### src/rtl/pong_game_ctrl.sv
// Pong game sequencer: decides when the ball/paddle graphics run or freeze,
// keeps the two-digit BCD score and the remaining balls, and times the pause
// after a miss and after game over using the per-frame tick.
//
// Handshake note: there is no valid/ready traffic in this block. frame_tick,
// hit and miss are single-cycle pulses sampled on the rising clock edge, and
// button is a level that is sampled on every edge in which it matters.
module pong_game_ctrl #(
    parameter int LIVES       = 3,
    parameter int WAIT_FRAMES = 120
) (
    input  logic       clk,
    input  logic       reset,
    input  logic       frame_tick,
    input  logic [1:0] button,
    input  logic       hit,
    input  logic       miss,
    output logic       graph_still,
    output logic [1:0] msg_sel,
    output logic [7:0] score_bcd,
    output logic [1:0] lives,
    output logic [1:0] state
);

    // The pause timer has to hold WAIT_FRAMES itself, so it needs
    // clog2(WAIT_FRAMES+1) bits.
    localparam int TW = $clog2(WAIT_FRAMES + 1);
    localparam logic [TW-1:0] TIMER_LOAD = TW'(WAIT_FRAMES);
    localparam logic [TW-1:0] TIMER_ONE  = TW'(1);
    localparam logic [TW-1:0] TIMER_ZERO = '0;

    // The lives counter is only two bits wide. Clamp the reload value into
    // 1..3 so that an out-of-range parameter cannot wrap it.
    localparam int LIVES_CLAMPED = (LIVES < 1) ? 1 : ((LIVES > 3) ? 3 : LIVES);
    localparam logic [1:0] LIVES_INIT = 2'(LIVES_CLAMPED);

    // The encoding is visible on the debug port, so it is fixed explicitly.
    typedef enum logic [1:0] {
        NEWGAME = 2'b00,
        PLAY    = 2'b01,
        NEWBALL = 2'b10,
        OVER    = 2'b11
    } state_t;

    localparam logic [1:0] MSG_SCORE = 2'b00;
    localparam logic [1:0] MSG_START = 2'b01;
    localparam logic [1:0] MSG_OVER  = 2'b10;

    state_t        state_q;
    state_t        state_d;
    logic [1:0]    lives_q;
    logic [1:0]    lives_d;
    logic [7:0]    score_q;
    logic [7:0]    score_d;
    logic [TW-1:0] timer_q;
    logic [TW-1:0] timer_d;
    logic          still_q;
    logic          still_d;
    logic [1:0]    msg_q;
    logic [1:0]    msg_d;
    logic          start_req;
    logic          timer_done;

    // Two-digit BCD increment. Units wrap 9->0 with a carry into the tens,
    // and the tens wrap 9->0, so the score runs 99 -> 00.
    function automatic logic [7:0] bcd_inc(input logic [7:0] s);
        logic [3:0] tens;
        logic [3:0] units;
        tens  = s[7:4];
        units = s[3:0];
        if (units == 4'd9) begin
            units = 4'd0;
            if (tens == 4'd9) begin
                tens = 4'd0;
            end else begin
                tens = tens + 4'd1;
            end
        end else begin
            units = units + 4'd1;
        end
        return {tens, units};
    endfunction

    // Any nonzero button value is a start or serve request.
    assign start_req  = (button != 2'b00);
    assign timer_done = (timer_q == TIMER_ZERO);

    // Next-state logic and datapath updates. A miss beats a hit in the same
    // cycle. A timer load beats a frame_tick in the same cycle, because the
    // tick is only looked at in the pause states and the load happens in PLAY.
    always_comb begin
        state_d = state_q;
        lives_d = lives_q;
        score_d = score_q;
        timer_d = timer_q;
        case (state_q)
            NEWGAME: begin
                if (start_req) begin
                    state_d = PLAY;
                    lives_d = LIVES_INIT;
                    score_d = 8'h00;
                end
            end
            PLAY: begin
                if (miss) begin
                    timer_d = TIMER_LOAD;
                    if (lives_q <= 2'd1) begin
                        lives_d = 2'd0;
                        state_d = OVER;
                    end else begin
                        lives_d = lives_q - 2'd1;
                        state_d = NEWBALL;
                    end
                end else if (hit) begin
                    score_d = bcd_inc(score_q);
                end
            end
            NEWBALL: begin
                // The timer has to run out first. Only then does a held
                // button serve the next ball.
                if (!timer_done) begin
                    if (frame_tick) begin
                        timer_d = timer_q - TIMER_ONE;
                    end
                end else if (start_req) begin
                    state_d = PLAY;
                end
            end
            OVER: begin
                if (!timer_done) begin
                    if (frame_tick) begin
                        timer_d = timer_q - TIMER_ONE;
                    end
                end else begin
                    state_d = NEWGAME;
                end
            end
            default: begin
                state_d = NEWGAME;
            end
        endcase
    end

    // Moore output decode from the next state. It is registered below, so
    // the outputs come straight from flops and always match the state.
    always_comb begin
        still_d = 1'b1;
        msg_d   = MSG_SCORE;
        case (state_d)
            NEWGAME: begin
                still_d = 1'b1;
                msg_d   = MSG_START;
            end
            PLAY: begin
                still_d = 1'b0;
                msg_d   = MSG_SCORE;
            end
            NEWBALL: begin
                still_d = 1'b1;
                msg_d   = MSG_SCORE;
            end
            OVER: begin
                still_d = 1'b1;
                msg_d   = MSG_OVER;
            end
            default: begin
                still_d = 1'b1;
                msg_d   = MSG_START;
            end
        endcase
    end

    // State, datapath and output registers. Reset clears them immediately.
    always_ff @(posedge clk or posedge reset) begin
        if (reset) begin
            state_q <= NEWGAME;
            lives_q <= LIVES_INIT;
            score_q <= 8'h00;
            timer_q <= TIMER_ZERO;
            still_q <= 1'b1;
            msg_q   <= MSG_START;
        end else begin
            state_q <= state_d;
            lives_q <= lives_d;
            score_q <= score_d;
            timer_q <= timer_d;
            still_q <= still_d;
            msg_q   <= msg_d;
        end
    end

    assign graph_still = still_q;
    assign msg_sel     = msg_q;
    assign score_bcd   = score_q;
    assign lives       = lives_q;
    assign state       = state_q;

endmodule

### config.mk
export PLATFORM = ihp-sg13g2
export DESIGN_NAME = pong_game_ctrl
export DESIGN_NICKNAME = d
export VERILOG_FILES = /design/src/rtl/pong_game_ctrl.sv
export SDC_FILE = /design/constraint.sdc
export NUM_CORES = 1
export LEC_CHECK = 0
export ABC_CLOCK_PERIOD_IN_PS = 2300
export BUFFER_PORTS_ARGS = -buffer_cell sg13g2_buf_2
export CAP_MARGIN = 20
export CORE_MARGIN = 22
export CORE_UTILIZATION = 55
export CTS_CLUSTER_SIZE = 7
export DETAILED_ROUTE_END_ITERATION = 10
export PLACE_DENSITY = 0.78
export RECOVER_POWER = 50
export SYNTH_ARGS = -nofsm -noshare
export SYNTH_HDL_FRONTEND = slang
export SYNTH_SLANG_ARGS = --single-unit
### constraint.sdc
create_clock -name clk -period 2.3 [get_ports clk]
set_clock_uncertainty 0.2 [all_clocks]
set_input_delay 0.69 -clock clk [delete_from_list [all_inputs] [get_ports clk]]
set_output_delay 0.69 -clock clk [all_outputs]
set_load 0.05 [all_outputs]
* Word level (Yosys, flattened, before mapping) *
Cells that the tools add are included.

word-level totals
  bits in registers = 22
  bits of input ports = 7
  output and inout bits = 15
  word-level logic and storage cells = 63

operators by class
  add/subtract/negate cells = 4
  magnitude comparators = 1
  equality and inequality tests = 15
  mux-type cells = 23
  reduce and logical (&&, ||, !) cells = 13

operators with widths
  kind                 number
  $mux 8               3
  $mux 7               3
  $pmux 8 s2           1
  $mux 2               7
  $pmux 7 s2           1
  $mux 4               3
  $ne 2x2->1 const B   6
  $add 4x1->4 const B  2
  $eq 2x2->1 const B   4
  $eq 4x4->1 const B   2
  $pmux 2 s4           1
  $reduce_and 4->1     2
  $logic_not 7->1      1
  $sub 7x1->7 const B  1
  $pmux 2 s3           1
  $reduce_bool 2->1    3
  $reduce_and 5->1     1
  $eq 2x1->1 const B   2
  $logic_not 2->1      2
  $pmux 2 s2           1
  $reduce_or 2->1      2
  $reduce_and 3->1     1
  $reduce_or 3->1      1
  $le 2x1->1 const B   1
  other kinds (4)      4

* Logic depth before layout (Yosys ltp) *
Gate-level depths: netlist of run 1.

  depth in word-level cells = 7
  depth in mapped cells = 6
  depth with buffers taken out = 5

* Worst setup path after synthesis of run 1 *
Ideal clock, no wire load.

  path kind = input port to flip-flop
  from = in button[0]
  to = reg score_q[7] (netlist: score_bcd[7])
  library setup time = 0.124 ns
  arrival time = 1.383 ns
  data required time = 1.976 ns
  path slack = 0.593 ns
  stages = 5
  buffers on the path = 0
  cells stage by stage = nor2_1 > nor3_1 > or2_2 > nor2_1 > or4_1

on the way
  longest elaborated chain between the ends = 3

ends and longest elaborated chain
  item                               line  RTL
  start: declaration                 15    input logic [1:0] button,
  $reduce_bool 2->1                  85    assign start_req = (button != 2'b00);
  $ne 2x2->1 (no source line)        --
  $reduce_and 5->1 (no source line)  --
  end signal: assignment             185   score_q <= score_d;
  end: declaration                   53    logic [7:0] score_q;

No other way between the ends.
A chain may end at the register's enable or synchronous reset.

* Final worst setup path of run 1 *
Same ends and word-level chain as after synthesis.

==> results of run 1 <==
## worst reg2reg max path, delay by kind of cell, from the launching register on
family / cells / stage delay (ns)
simple gates: 4 / 0.42
buf+inv: 2 / 0.35
flops: 1 / 0.21
compound gates: 1 / 0.20
## sequential cells by signal, indices dropped and copies added, names as in the netlist
signal,count
score_bcd,8
timer_q,7
lives,2
msg_sel,2
state,2
graph_still,1
## final cells by class
class,instances,area (sq um)
Clock buffer,5,45.4
Clock inverter,2,10.9
Fill cell,213,1350
Inverter,15,81.6
Multi-Input combinational cell,95,951
Sequential cell,22,1080
Timing Repair Buffer,26,225
## worst min-delay path by stage
| stage | from | to | slack (ns) | cells past startpoint |
|---|---|---|---|---|
| after global routing | timer_q[2]$_DFFE_PP0P_ | timer_q[2]$_DFFE_PP0P_ | 0.15 | 2 |
| after global placement | timer_q[4]$_DFFE_PP0P_ | timer_q[4]$_DFFE_PP0P_ | 0.09 | 1 |
| after detailed placement | score_bcd[3]$_DFFE_PP0P_ | score_bcd[3]$_DFFE_PP0P_ | 0.11 | 2 |
| after floorplan | timer_q[4]$_DFFE_PP0P_ | timer_q[4]$_DFFE_PP0P_ | 0.07 | 1 |
| final | timer_q[4]$_DFFE_PP0P_ | timer_q[4]$_DFFE_PP0P_ | 0.13 | 1 |
| after CTS | score_bcd[3]$_DFFE_PP0P_ | score_bcd[3]$_DFFE_PP0P_ | 0.13 | 2 |
## power groups by stage
stage          registers [W]  clock network (W)  logic, W
5_1_grt             0.000790           0.000143  0.000528
4_1_cts             0.000774           0.000128  0.000482
3_5_place_dp        0.000784                  0  0.000480
6_report            0.000773           0.000124  0.000477
2_1_floorplan       0.000863                  0  0.000281
3_3_place_gp        0.000777                  0  0.000471
## cells by family after synthesis
kind of cell | Yosys count | share of synthesized area (%)
flops | 22 | 50.3
mux | 3 | 2.54
xor+xnor | 3 | 2.03
buf+inv | 17 | 5.25
simple gates | 54 | 24.0
compound gates | 35 | 15.8
## metal layers
metal | GRT usage (%) | up-vias
Metal1 | - | 540
Metal2 | 13.8 | 421
Metal4 | 0 | 0
Metal5 | 0 | -
Metal3 | 6.92 | 13
## through the flow
step / total power [W] / std cells / util (%) / cell area [sq um] / hold slack [ns]
floorplan: 0.00114 / 134 / - / 2140 / 0.0741
global placement: 0.00125 / 158 / 62.4 / 2340 / 0.0918
detailed placement: 0.00126 / 158 / 62.4 / 2340 / 0.111
CTS: 0.00138 / 165 / 63.9 / 2390 / 0.129
global route: 0.00146 / 165 / 63.9 / 2390 / 0.155
finish: 0.00137 / 165 / 63.9 / 2390 / 0.134
## cells in the final DEF (no fill, tap or decap), drive strengths merged
cell type	instances
or4	1
nand2	7
nor4	3
buf	31
nor2	14
a22oi	4
and2	1
or3	1
mux2	3
nand2b	6
nand3	1
nand4	2
a221oi	2
or2	2
o21ai	17
inv	17
and3	3
a21o	1
nor2b	4
nor3	9
a21oi	11
dfrbpq	22
xnor2	3
==> results.sh, run 1 <==
export IMPL_crit_buf_inv=1
export IMPL_core_sq_mm=0.00374
export IMPL_hpwl_um=2810
export IMPL_dr_pass1_iters=4
export IMPL_cp_endpoint="score_bcd[7]$_DFFE_PP0P_"
export IMPL_synth_area_sq_mm=0.00214
export IMPL_internal_power_w=0.000904
export IMPL_drv_fanout=0
export IMPL_grt_start_max_net_pins=9
export IMPL_tightest_slew_ns=0.330
export IMPL_n_antenna_cell=0
export IMPL_crit_fanout=7
export IMPL_cp_end_kind="flip-flop"
export IMPL_grt_pass1_wl_um=5960
export IMPL_postCtsHoldBufs=0
export IMPL_worstSetupPathType="in2reg"
export IMPL_route_metal3_wl_um=1450
export IMPL_io_pins=22
export IMPL_cp_startpoint="button[0]"
export IMPL_finalWorstSetupSlack_ns=0.618
export IMPL_reg2reg_slack_ns=0.81
export IMPL_rsz0062_at_grt="false"
export IMPL_p_sw_w=0.000470
export IMPL_die_area_sq_mm=0.0113
export IMPL_synthCells=134
export IMPL_grt_total_usage_pct=4.94
export IMPL_via_per_inst=5.90
export IMPL_power_frac_seq_pct=56.3
export IMPL_reg2reg_depth=7
export IMPL_antenna_left=0
export IMPL_synth_seq_cells=22
export IMPL_cp_required_ns=2.18
export IMPL_num_vias=974
export IMPL_drt_iter0_drc=52
export IMPL_powerDensity_mw_per_mm2=575
export IMPL_path_depth=6
export IMPL_tns_ns=0
export IMPL_die_y_um=106
export IMPL_clockBufferDepth=2
export IMPL_startpoint_type="primary input"
export IMPL_synth_nets=141
export IMPL_htreeDepth=2
export IMPL_area_growth_syn_to_layout_pct=11.7
export IMPL_antenna_found_initial=0
export IMPL_wl_per_cell_um=21.7
export IMPL_port_buffers=21
export IMPL_cp_slowest_cell="nor3_1"
export IMPL_totalWireLength_um=3580
export IMPL_grt_remaining_overflow=0
export IMPL_ys_flop_type="dfrbpq_1"
export IMPL_maxCapViolations=0
export IMPL_critical_path_arrival_ns=1.56
export IMPL_drive_gt1_share_pct=18.2
export IMPL_swShare_pct=34.2
export IMPL_leakage_nw=91.5
export IMPL_synth_avg_cell_area_sq_um=16.0
export IMPL_cts_sinks=22
export IMPL_synth_cell_types=28
export IMPL_initial_core_util_pct=57.2
export IMPL_cp_top_family="simple AND/OR/NAND/NOR gates"
export IMPL_numCtsBuffers=5
export IMPL_path_cells="buf_2 > nor2_1 > nor3_1 > or2_2 > nor2_1 > or4_1"
export IMPL_synth_top_area_share_pct=50.3
export IMPL_fmax_ghz=0.594
export IMPL_seq_area_frac_synth_pct=50.3
export IMPL_post_cts_resized=0
export IMPL_cp_slowest_stage_delay_ns=0.29
export IMPL_ys_top_cells_by_count="dfrbpq_1, o21ai_1, inv_1, nor2_1, a21oi_1"
export IMPL_status="complete, no violations"
export IMPL_routed_top_layer="Metal4"
export IMPL_finalCritPeriodShare_pct=73.1
export IMPL_clk_pin_slew_worst_paths_ns=0.07
export IMPL_gp_congestion=0.485
export IMPL_r2r_start="state[1]$_DFF_PP0_"
export IMPL_vdd_drop_max_v=0.00280
export IMPL_clk_latency_ns=0.20
export IMPL_cts_setup_buffers=0
export IMPL_clkPwrFrac_pct=9.1
export IMPL_synth_area_leaders="dfrbpq_1, o21ai_1, nor2_1, a21oi_1, inv_1"
export IMPL_setup_violations=0
export IMPL_n_tap_cell=0
export IMPL_rows=16
export IMPL_drc=0
export IMPL_layout_min_cycle_time_ns=1.68
export IMPL_clockRootBuffer="buf_2"
export IMPL_slew_violations=0
export IMPL_cts_tree="done"
export IMPL_hold_viol_final=0
export IMPL_min_path_type="reg2reg"
export IMPL_nets=172
export IMPL_synth_top_area_cell="dfrbpq_1"
export IMPL_worst_path_most_repeated_cell="nor2_1"
export IMPL_yosys_warnings=1
export IMPL_dpl_worst_slack_ns=0.405
export IMPL_grt_pass1_vias=1003
export IMPL_wl_metal2_um=2070
export IMPL_power_frac_comb_pct=34.7
export IMPL_die_x_um=106
export IMPL_rr_endpoint="timer_q[3]$_DFFE_PP0P_"
export IMPL_metal4_length_um=57
export IMPL_maxSlewHeadroom_pct=86.8
export IMPL_synth_most_common_cell="dfrbpq_1"
Power figures use the tool's default switching activity.
==> inputs of run 2 (changes only) <==
ABC_AREA = 1   (was unset)
ABC_CLOCK_PERIOD_IN_PS = 1500   (was 2300)
CORE_UTILIZATION = 49   (was 55)
PLACE_DENSITY = 0.74   (was 0.78)
clock period = 1.5 ns   (was 2.3 ns; I/O delays follow)
==> run 2 against run 1 <==
  * Setup slack worse by 0.49 ns
  * Largest power group unchanged
  * Flip-flop and latch count unchanged
  * Clock power up 53%
  * Sequential power up 62%
  * Combinational power up 73%
  * Wire length down 0.59%
  * Highest routed layer unchanged
==> results.sh, run 2 <==
export IMPL_hp_start="timer_q[2]$_DFFE_PP0P_"
export IMPL_n_tap_cell=0
export IMPL_largest_reg_flops=8
export IMPL_gp_congestion=0.520
export IMPL_synth_top_area_cell="dfrbpq_1"
export IMPL_cp_endpoint="score_bcd[1]$_DFFE_PP0P_"
export IMPL_ys_top_cells_by_count="nand2_1, inv_1, dfrbpq_1, nand3_1"
export IMPL_final_cell_mix="nand2_1, inv_1, dfrbpq_1"
export IMPL_synth_avg_cell_area_sq_um=14.4
export IMPL_leakage_nw=105
export IMPL_totalWireLength_um=3560
export IMPL_critical_path_arrival_ns=1.23
export IMPL_seq_area_frac_synth_pct=53.4
export IMPL_clockRootBuffer="buf_2"
export IMPL_slew_violations=0
export IMPL_layout_min_cycle_time_ns=1.37
export IMPL_synth_seq_cells=22
export IMPL_whs_ns=0.113
export IMPL_io_pins=22
export IMPL_drt_iter0_drc=63
export IMPL_postCtsHoldBufs=0
export IMPL_synth_cell_types=16
export IMPL_final_util_pct=60.9
export IMPL_vdd_drop_max_v=0.00667
export IMPL_cp_required_ns=1.36
export IMPL_final_common_cell="nand2_1"
export IMPL_path_cells="inv_1 > nor2_2 > o21ai_1 > nand2_1 > inv_1 > nand2_1 > inv_1 > buf_1 > nor3_1"
export IMPL_r2r_start="state[0]$_DFF_PP0_"
export IMPL_rows=16
export IMPL_cts_tree="done"
export IMPL_tightest_slew_ns=0.285
export IMPL_die_x_um=108
export IMPL_num_vias=1004
export IMPL_dpl_worst_slack_ns=-0.0528
export IMPL_rsz0062_at_grt="true"
export IMPL_die_area_sq_mm=0.0117
export IMPL_finalWorstSetupSlack_ns=0.125
export IMPL_drc=0
export IMPL_power_total_w=0.00226
export IMPL_yosys_warnings=1
export IMPL_powerDensity_mw_per_mm2=962
export IMPL_hpwl_um=2840
export IMPL_clockBufferDepth=2
export IMPL_antenna_left=0
export IMPL_worstSetupPathType="reg2reg"
export IMPL_finalCritPeriodShare_pct=91.7
export IMPL_cp_startpoint="state[0]$_DFF_PP0_"
export IMPL_maxSlewHeadroom_pct=88.6
export IMPL_grt_total_usage_pct=4.46
export IMPL_cts_setup_buffers=0
export IMPL_synthCells=140
export IMPL_status="complete, no violations"
export IMPL_numCtsBuffers=5
export IMPL_synth_area_leaders="dfrbpq_1, nand2_1, nand3_1, inv_1, a21oi_1"
export IMPL_grt_start_max_net_pins=9
export IMPL_grt_pass1_wl_um=5880
export IMPL_via_per_inst=5.58
export IMPL_antenna_found_initial=0
export IMPL_fillers=209
export IMPL_synth_most_common_cell="nand2_1"
export IMPL_cp_slowest_cell="dfrbpq_1"
export IMPL_cp_end_kind="flip-flop"
export IMPL_synth_area_sq_mm=0.00202
export IMPL_wl_per_cell_um=19.8
export IMPL_core_sq_mm=0.00386
export IMPL_setup_violations=0
export IMPL_maxCapViolations=0
export IMPL_synth_top_area_share_pct=53.4
export IMPL_startpoint_type="flip-flop"
export IMPL_worst_path_most_repeated_cell="inv_1"
export IMPL_drive_gt1_share_pct=15.6
export IMPL_grt_pass1_vias=979
export IMPL_crit_fanout=7
export IMPL_clk_pin_slew_worst_paths_ns=0.07
export IMPL_n_antenna_cell=0
export IMPL_drv_fanout=0
export IMPL_nets=187
export IMPL_grt_remaining_overflow=0
export IMPL_area_growth_syn_to_layout_pct=16.5
export IMPL_htreeDepth=2
export IMPL_clk_latency_ns=0.20
export IMPL_cp_slowest_stage_delay_ns=0.26
export IMPL_rr_endpoint="score_bcd[1]$_DFFE_PP0P_"
export IMPL_min_path_type="reg2reg"
export IMPL_port_buffers=21
export IMPL_synth_nets=147
export IMPL_dr_pass1_iters=4
export IMPL_hold_viol_final=0
export IMPL_fmax_ghz=0.727
export IMPL_initial_core_util_pct=52.3
export IMPL_reg2reg_depth=9
export IMPL_ys_flop_type="dfrbpq_1"
export IMPL_cts_sinks=22
export IMPL_reg2reg_slack_ns=0.13
export IMPL_die_y_um=108
export IMPL_tns_ns=0
[run 2: final cells by class]
cell class	count	area [sq um]	share of cell area (%)
clock buffer	5	45.4	1.93
timing repair buffer	33	269	11.4
sequential	22	1080	45.8
clock inverter	2	10.9	0.463
inverter	25	138	5.86
multi-input combinational	93	813	34.5
[run 2: timing repair]
| action | 4_1_cts | 5_1_grt |
|---|---|---|
| gates resized for setup | 0 | 2 |
| hold endpoints to repair | 0 | 0 |
| endpoints found under the setup margin | 0 | 2 |
[run 2: through the flow]
| stage | instance area [sq um] | std cells |
|---|---|---|
| final | 2350 | 180 |
| after floorplan | 2020 | 140 |
| after global placement | 2300 | 173 |
| after CTS | 2360 | 180 |
| after global routing | 2350 | 180 |
| after detailed placement | 2300 | 173 |
[run 2: cell families after synthesis]
logic type	after synthesis	share of synthesized area [%]
buf+inv	25	6.74
compound gates	16	7.19
xor+xnor	3	2.16
flops	22	53.4
simple gates	74	30.5
[run 2: how the worst min path moves through the flow]
| stage | endpoint | slack (ns) | cells after the start |
|---|---|---|---|
| 3_5_place_dp | timer_q[3]$_DFFE_PP0P_ | 0.1 | 2 |
| 5_1_grt | timer_q[3]$_DFFE_PP0P_ | 0.14 | 2 |
| 3_3_place_gp | timer_q[2]$_DFFE_PP0P_ | 0.08 | 2 |
| 4_1_cts | timer_q[3]$_DFFE_PP0P_ | 0.12 | 2 |
| 2_1_floorplan | timer_q[2]$_DFFE_PP0P_ | 0.07 | 2 |
| 6_report | timer_q[2]$_DFFE_PP0P_ | 0.11 | 2 |
[run 2: power breakdown]
group          internal (W)  total, W  switching, W
sequential          0.00112   0.00125      0.000132
clock             0.0000706  0.000190      0.000119
combinational      0.000262  0.000824      0.000561
total               0.00145   0.00226      0.000813
[run 2: critical path: cells and delay by family, from the launching register on]
kind	cells	cell delay (ns)
buffers and inverters	4	0.27
AO/OA/AOI/OAI	1	0.08
AND/OR/NAND/NOR	4	0.43
flip-flops	1	0.26
[run 2: metal layers]
layer,routed length (um),vias to the layer above,global-route usage [%]
Metal5,0,-,0
Metal4,63,0,0
Metal3,1760,16,7.67
Metal2,1740,451,10.5
Metal1,-,537,-
==> inputs of run 3 (changes only) <==
CORE_UTILIZATION = 40   (was 49)
PLACE_DENSITY = 0.62   (was 0.74)
==> run 3 against run 2 <==
  * Sequential share of layout area fell by 0.87 points
  * Count of clock-buffer cells in the layout did not move
  * Highest routed layer unchanged
  * Total power up 3.0%
==> results.sh, run 3 (same netlist as run 2, synthesis figures left out) <==
export IMPL_postCtsHoldBufs=0
export IMPL_area_growth_syn_to_layout_pct=18.8
export IMPL_cts_sinks=22
export IMPL_clk_pin_slew_worst_paths_ns=0.05
export IMPL_core_sq_mm=0.00480
export IMPL_cp_slowest_cell="nand2_1"
export IMPL_cts_setup_buffers=0
export IMPL_die_x_um=115
export IMPL_crit_fanout=5
export IMPL_multi_input_area_sq_um=809
export IMPL_post_cts_resized=0
export IMPL_fillers=320
export IMPL_antenna_found_initial=0
export IMPL_io_pins=22
export IMPL_critical_path_arrival_ns=1.25
export IMPL_grt_total_usage_pct=4.22
export IMPL_worst_path_most_repeated_cell="nor2_1"
export IMPL_grt_pass1_wl_um=5880
export IMPL_grt_remaining_overflow=0
export IMPL_htreeDepth=2
export IMPL_worstSetupPathType="in2reg"
export IMPL_tns_ns=0
export IMPL_whs_ns=0.104
export IMPL_drc=0
export IMPL_drv_fanout=0
export IMPL_fmax_ghz=0.727
export IMPL_route_metal3_wl_um=1730
export IMPL_clockRootBuffer="buf_4"
export IMPL_gp_congestion=0.519
export IMPL_dr_pass1_iters=4
export IMPL_power_frac_comb_pct=35.2
export IMPL_totalWireLength_um=3650
export IMPL_via_per_inst=5.39
export IMPL_dpl_worst_slack_ns=-0.0567
export IMPL_layout_min_cycle_time_ns=1.38
export IMPL_startpoint_type="primary input"
export IMPL_vdd_drop_max_v=0.00675
export IMPL_routed_top_layer="Metal4"
export IMPL_hold_viol_final=0
export IMPL_drive_gt1_share_pct=14.8
export IMPL_final_util_pct=50.0
export IMPL_grt_pass1_vias=1041
export IMPL_die_area_sq_mm=0.0132
export IMPL_powerDensity_mw_per_mm2=972
export IMPL_leakage_nw=155
export IMPL_wl_metal2_um=1900
export IMPL_finalInstanceArea_sq_mm=0.00240
export IMPL_antenna_left=0
export IMPL_numCtsBuffers=5
export IMPL_nets=190
export IMPL_maxSlewHeadroom_pct=91.0
export IMPL_hpwl_um=2940
export IMPL_swShare_pct=35.1
export IMPL_n_antenna_cell=0
export IMPL_path_cells="buf_2 > nor3_1 > nor2_1 > nand2_1 > inv_1 > nand2_1 > nor2_1 > xnor2_1 > nor2_1"
export IMPL_num_vias=987
export IMPL_cp_slowest_stage_delay_ns=0.13
export IMPL_min_path_type="reg2reg"
export IMPL_placed_cell_area_sq_mm=0.00232
export IMPL_p_sw_w=0.000818
export IMPL_clkPwrFrac_pct=11.2
export IMPL_metal4_length_um=23
export IMPL_tightest_slew_ns=0.227
export IMPL_wl_per_cell_um=20.0
export IMPL_internal_power_w=0.00151
export IMPL_grt_start_max_net_pins=9
export IMPL_slew_violations=0
export IMPL_drt_iter0_drc=54
export IMPL_cp_required_ns=1.38
export IMPL_die_y_um=115
export IMPL_initial_core_util_pct=42.1
export IMPL_rows=18
export IMPL_largest_reg_flops=8
export IMPL_finalWorstSetupSlack_ns=0.124
export IMPL_cts_tree="done"
export IMPL_maxCapViolations=0
export IMPL_port_buffers=21
export IMPL_regArea_sq_mm=0.00108
export IMPL_n_tap_cell=0
export IMPL_clockBufferDepth=2
export IMPL_power_frac_seq_pct=53.6
export IMPL_finalCritPeriodShare_pct=91.7
export IMPL_setup_violations=0
export IMPL_cp_end_kind="flip-flop"
export IMPL_status="complete, no violations"
export IMPL_rsz0062_at_grt="false"
export IMPL_clk_latency_ns=0.20
export IMPL_final_cell_mix="inv_1, nand2_1, dfrbpq_1"
-- run 3: metrics by stage --
stage               cells  power [W]
global route          183    0.00248
finish                183    0.00233
CTS                   183    0.00236
global placement      176    0.00208
detailed placement    176    0.00210
floorplan             140    0.00184
-- run 3: worst paths after layout --
kind / to / cells after the start / slack, ns / start
min: timer_q[2]$_DFFE_PP0P_ / 2 / 0.10 / timer_q[2]$_DFFE_PP0P_
max reg2reg: score_bcd[7]$_DFFE_PP0P_ / 8 / 0.15 / state[0]$_DFF_PP0_
min in group asynchronous: lives[1]$_DFFE_PP1P_ / 2 / 0.33 / reset
max in group asynchronous: score_bcd[1]$_DFFE_PP0P_ / 3 / 0.51 / reset
max: score_bcd[7]$_DFFE_PP0P_ / 9 / 0.12 / button[0]
min reg2reg: timer_q[2]$_DFFE_PP0P_ / 2 / 0.10 / timer_q[2]$_DFFE_PP0P_
-- run 3: final cells by class --
type	count	area share [%]
sequential	22	44.9
multi-input combinational	93	33.7
timing repair buffer	36	12.2
inverter	25	5.67
clock buffer	5	3.03
clock inverter	2	0.454
-- run 3: per-layer routing --
| metal | GRT usage (%) | vias up |
|---|---|---|
| Metal1 | - | 546 |
| Metal5 | 0 | - |
| Metal2 | 10.2 | 433 |
| Metal3 | 7.07 | 8 |
| Metal4 | 0 | 0 |
-- run 3: power groups by stage --
stage                     registers, W  logic (W)  clock network [W]
after floorplan                0.00142   0.000423                  0
after CTS                      0.00125   0.000843           0.000268
after detailed placement       0.00126   0.000841                  0
after global placement         0.00125   0.000827                  0
after global routing           0.00127   0.000917           0.000291
final                          0.00125   0.000822           0.000261
-- run 3: worst max-delay path: cells and delay by family --
kind	cells	cell delay [ns]
buf+inv	2	0.12
xor+xnor	1	0.12
simple gates	6	0.56
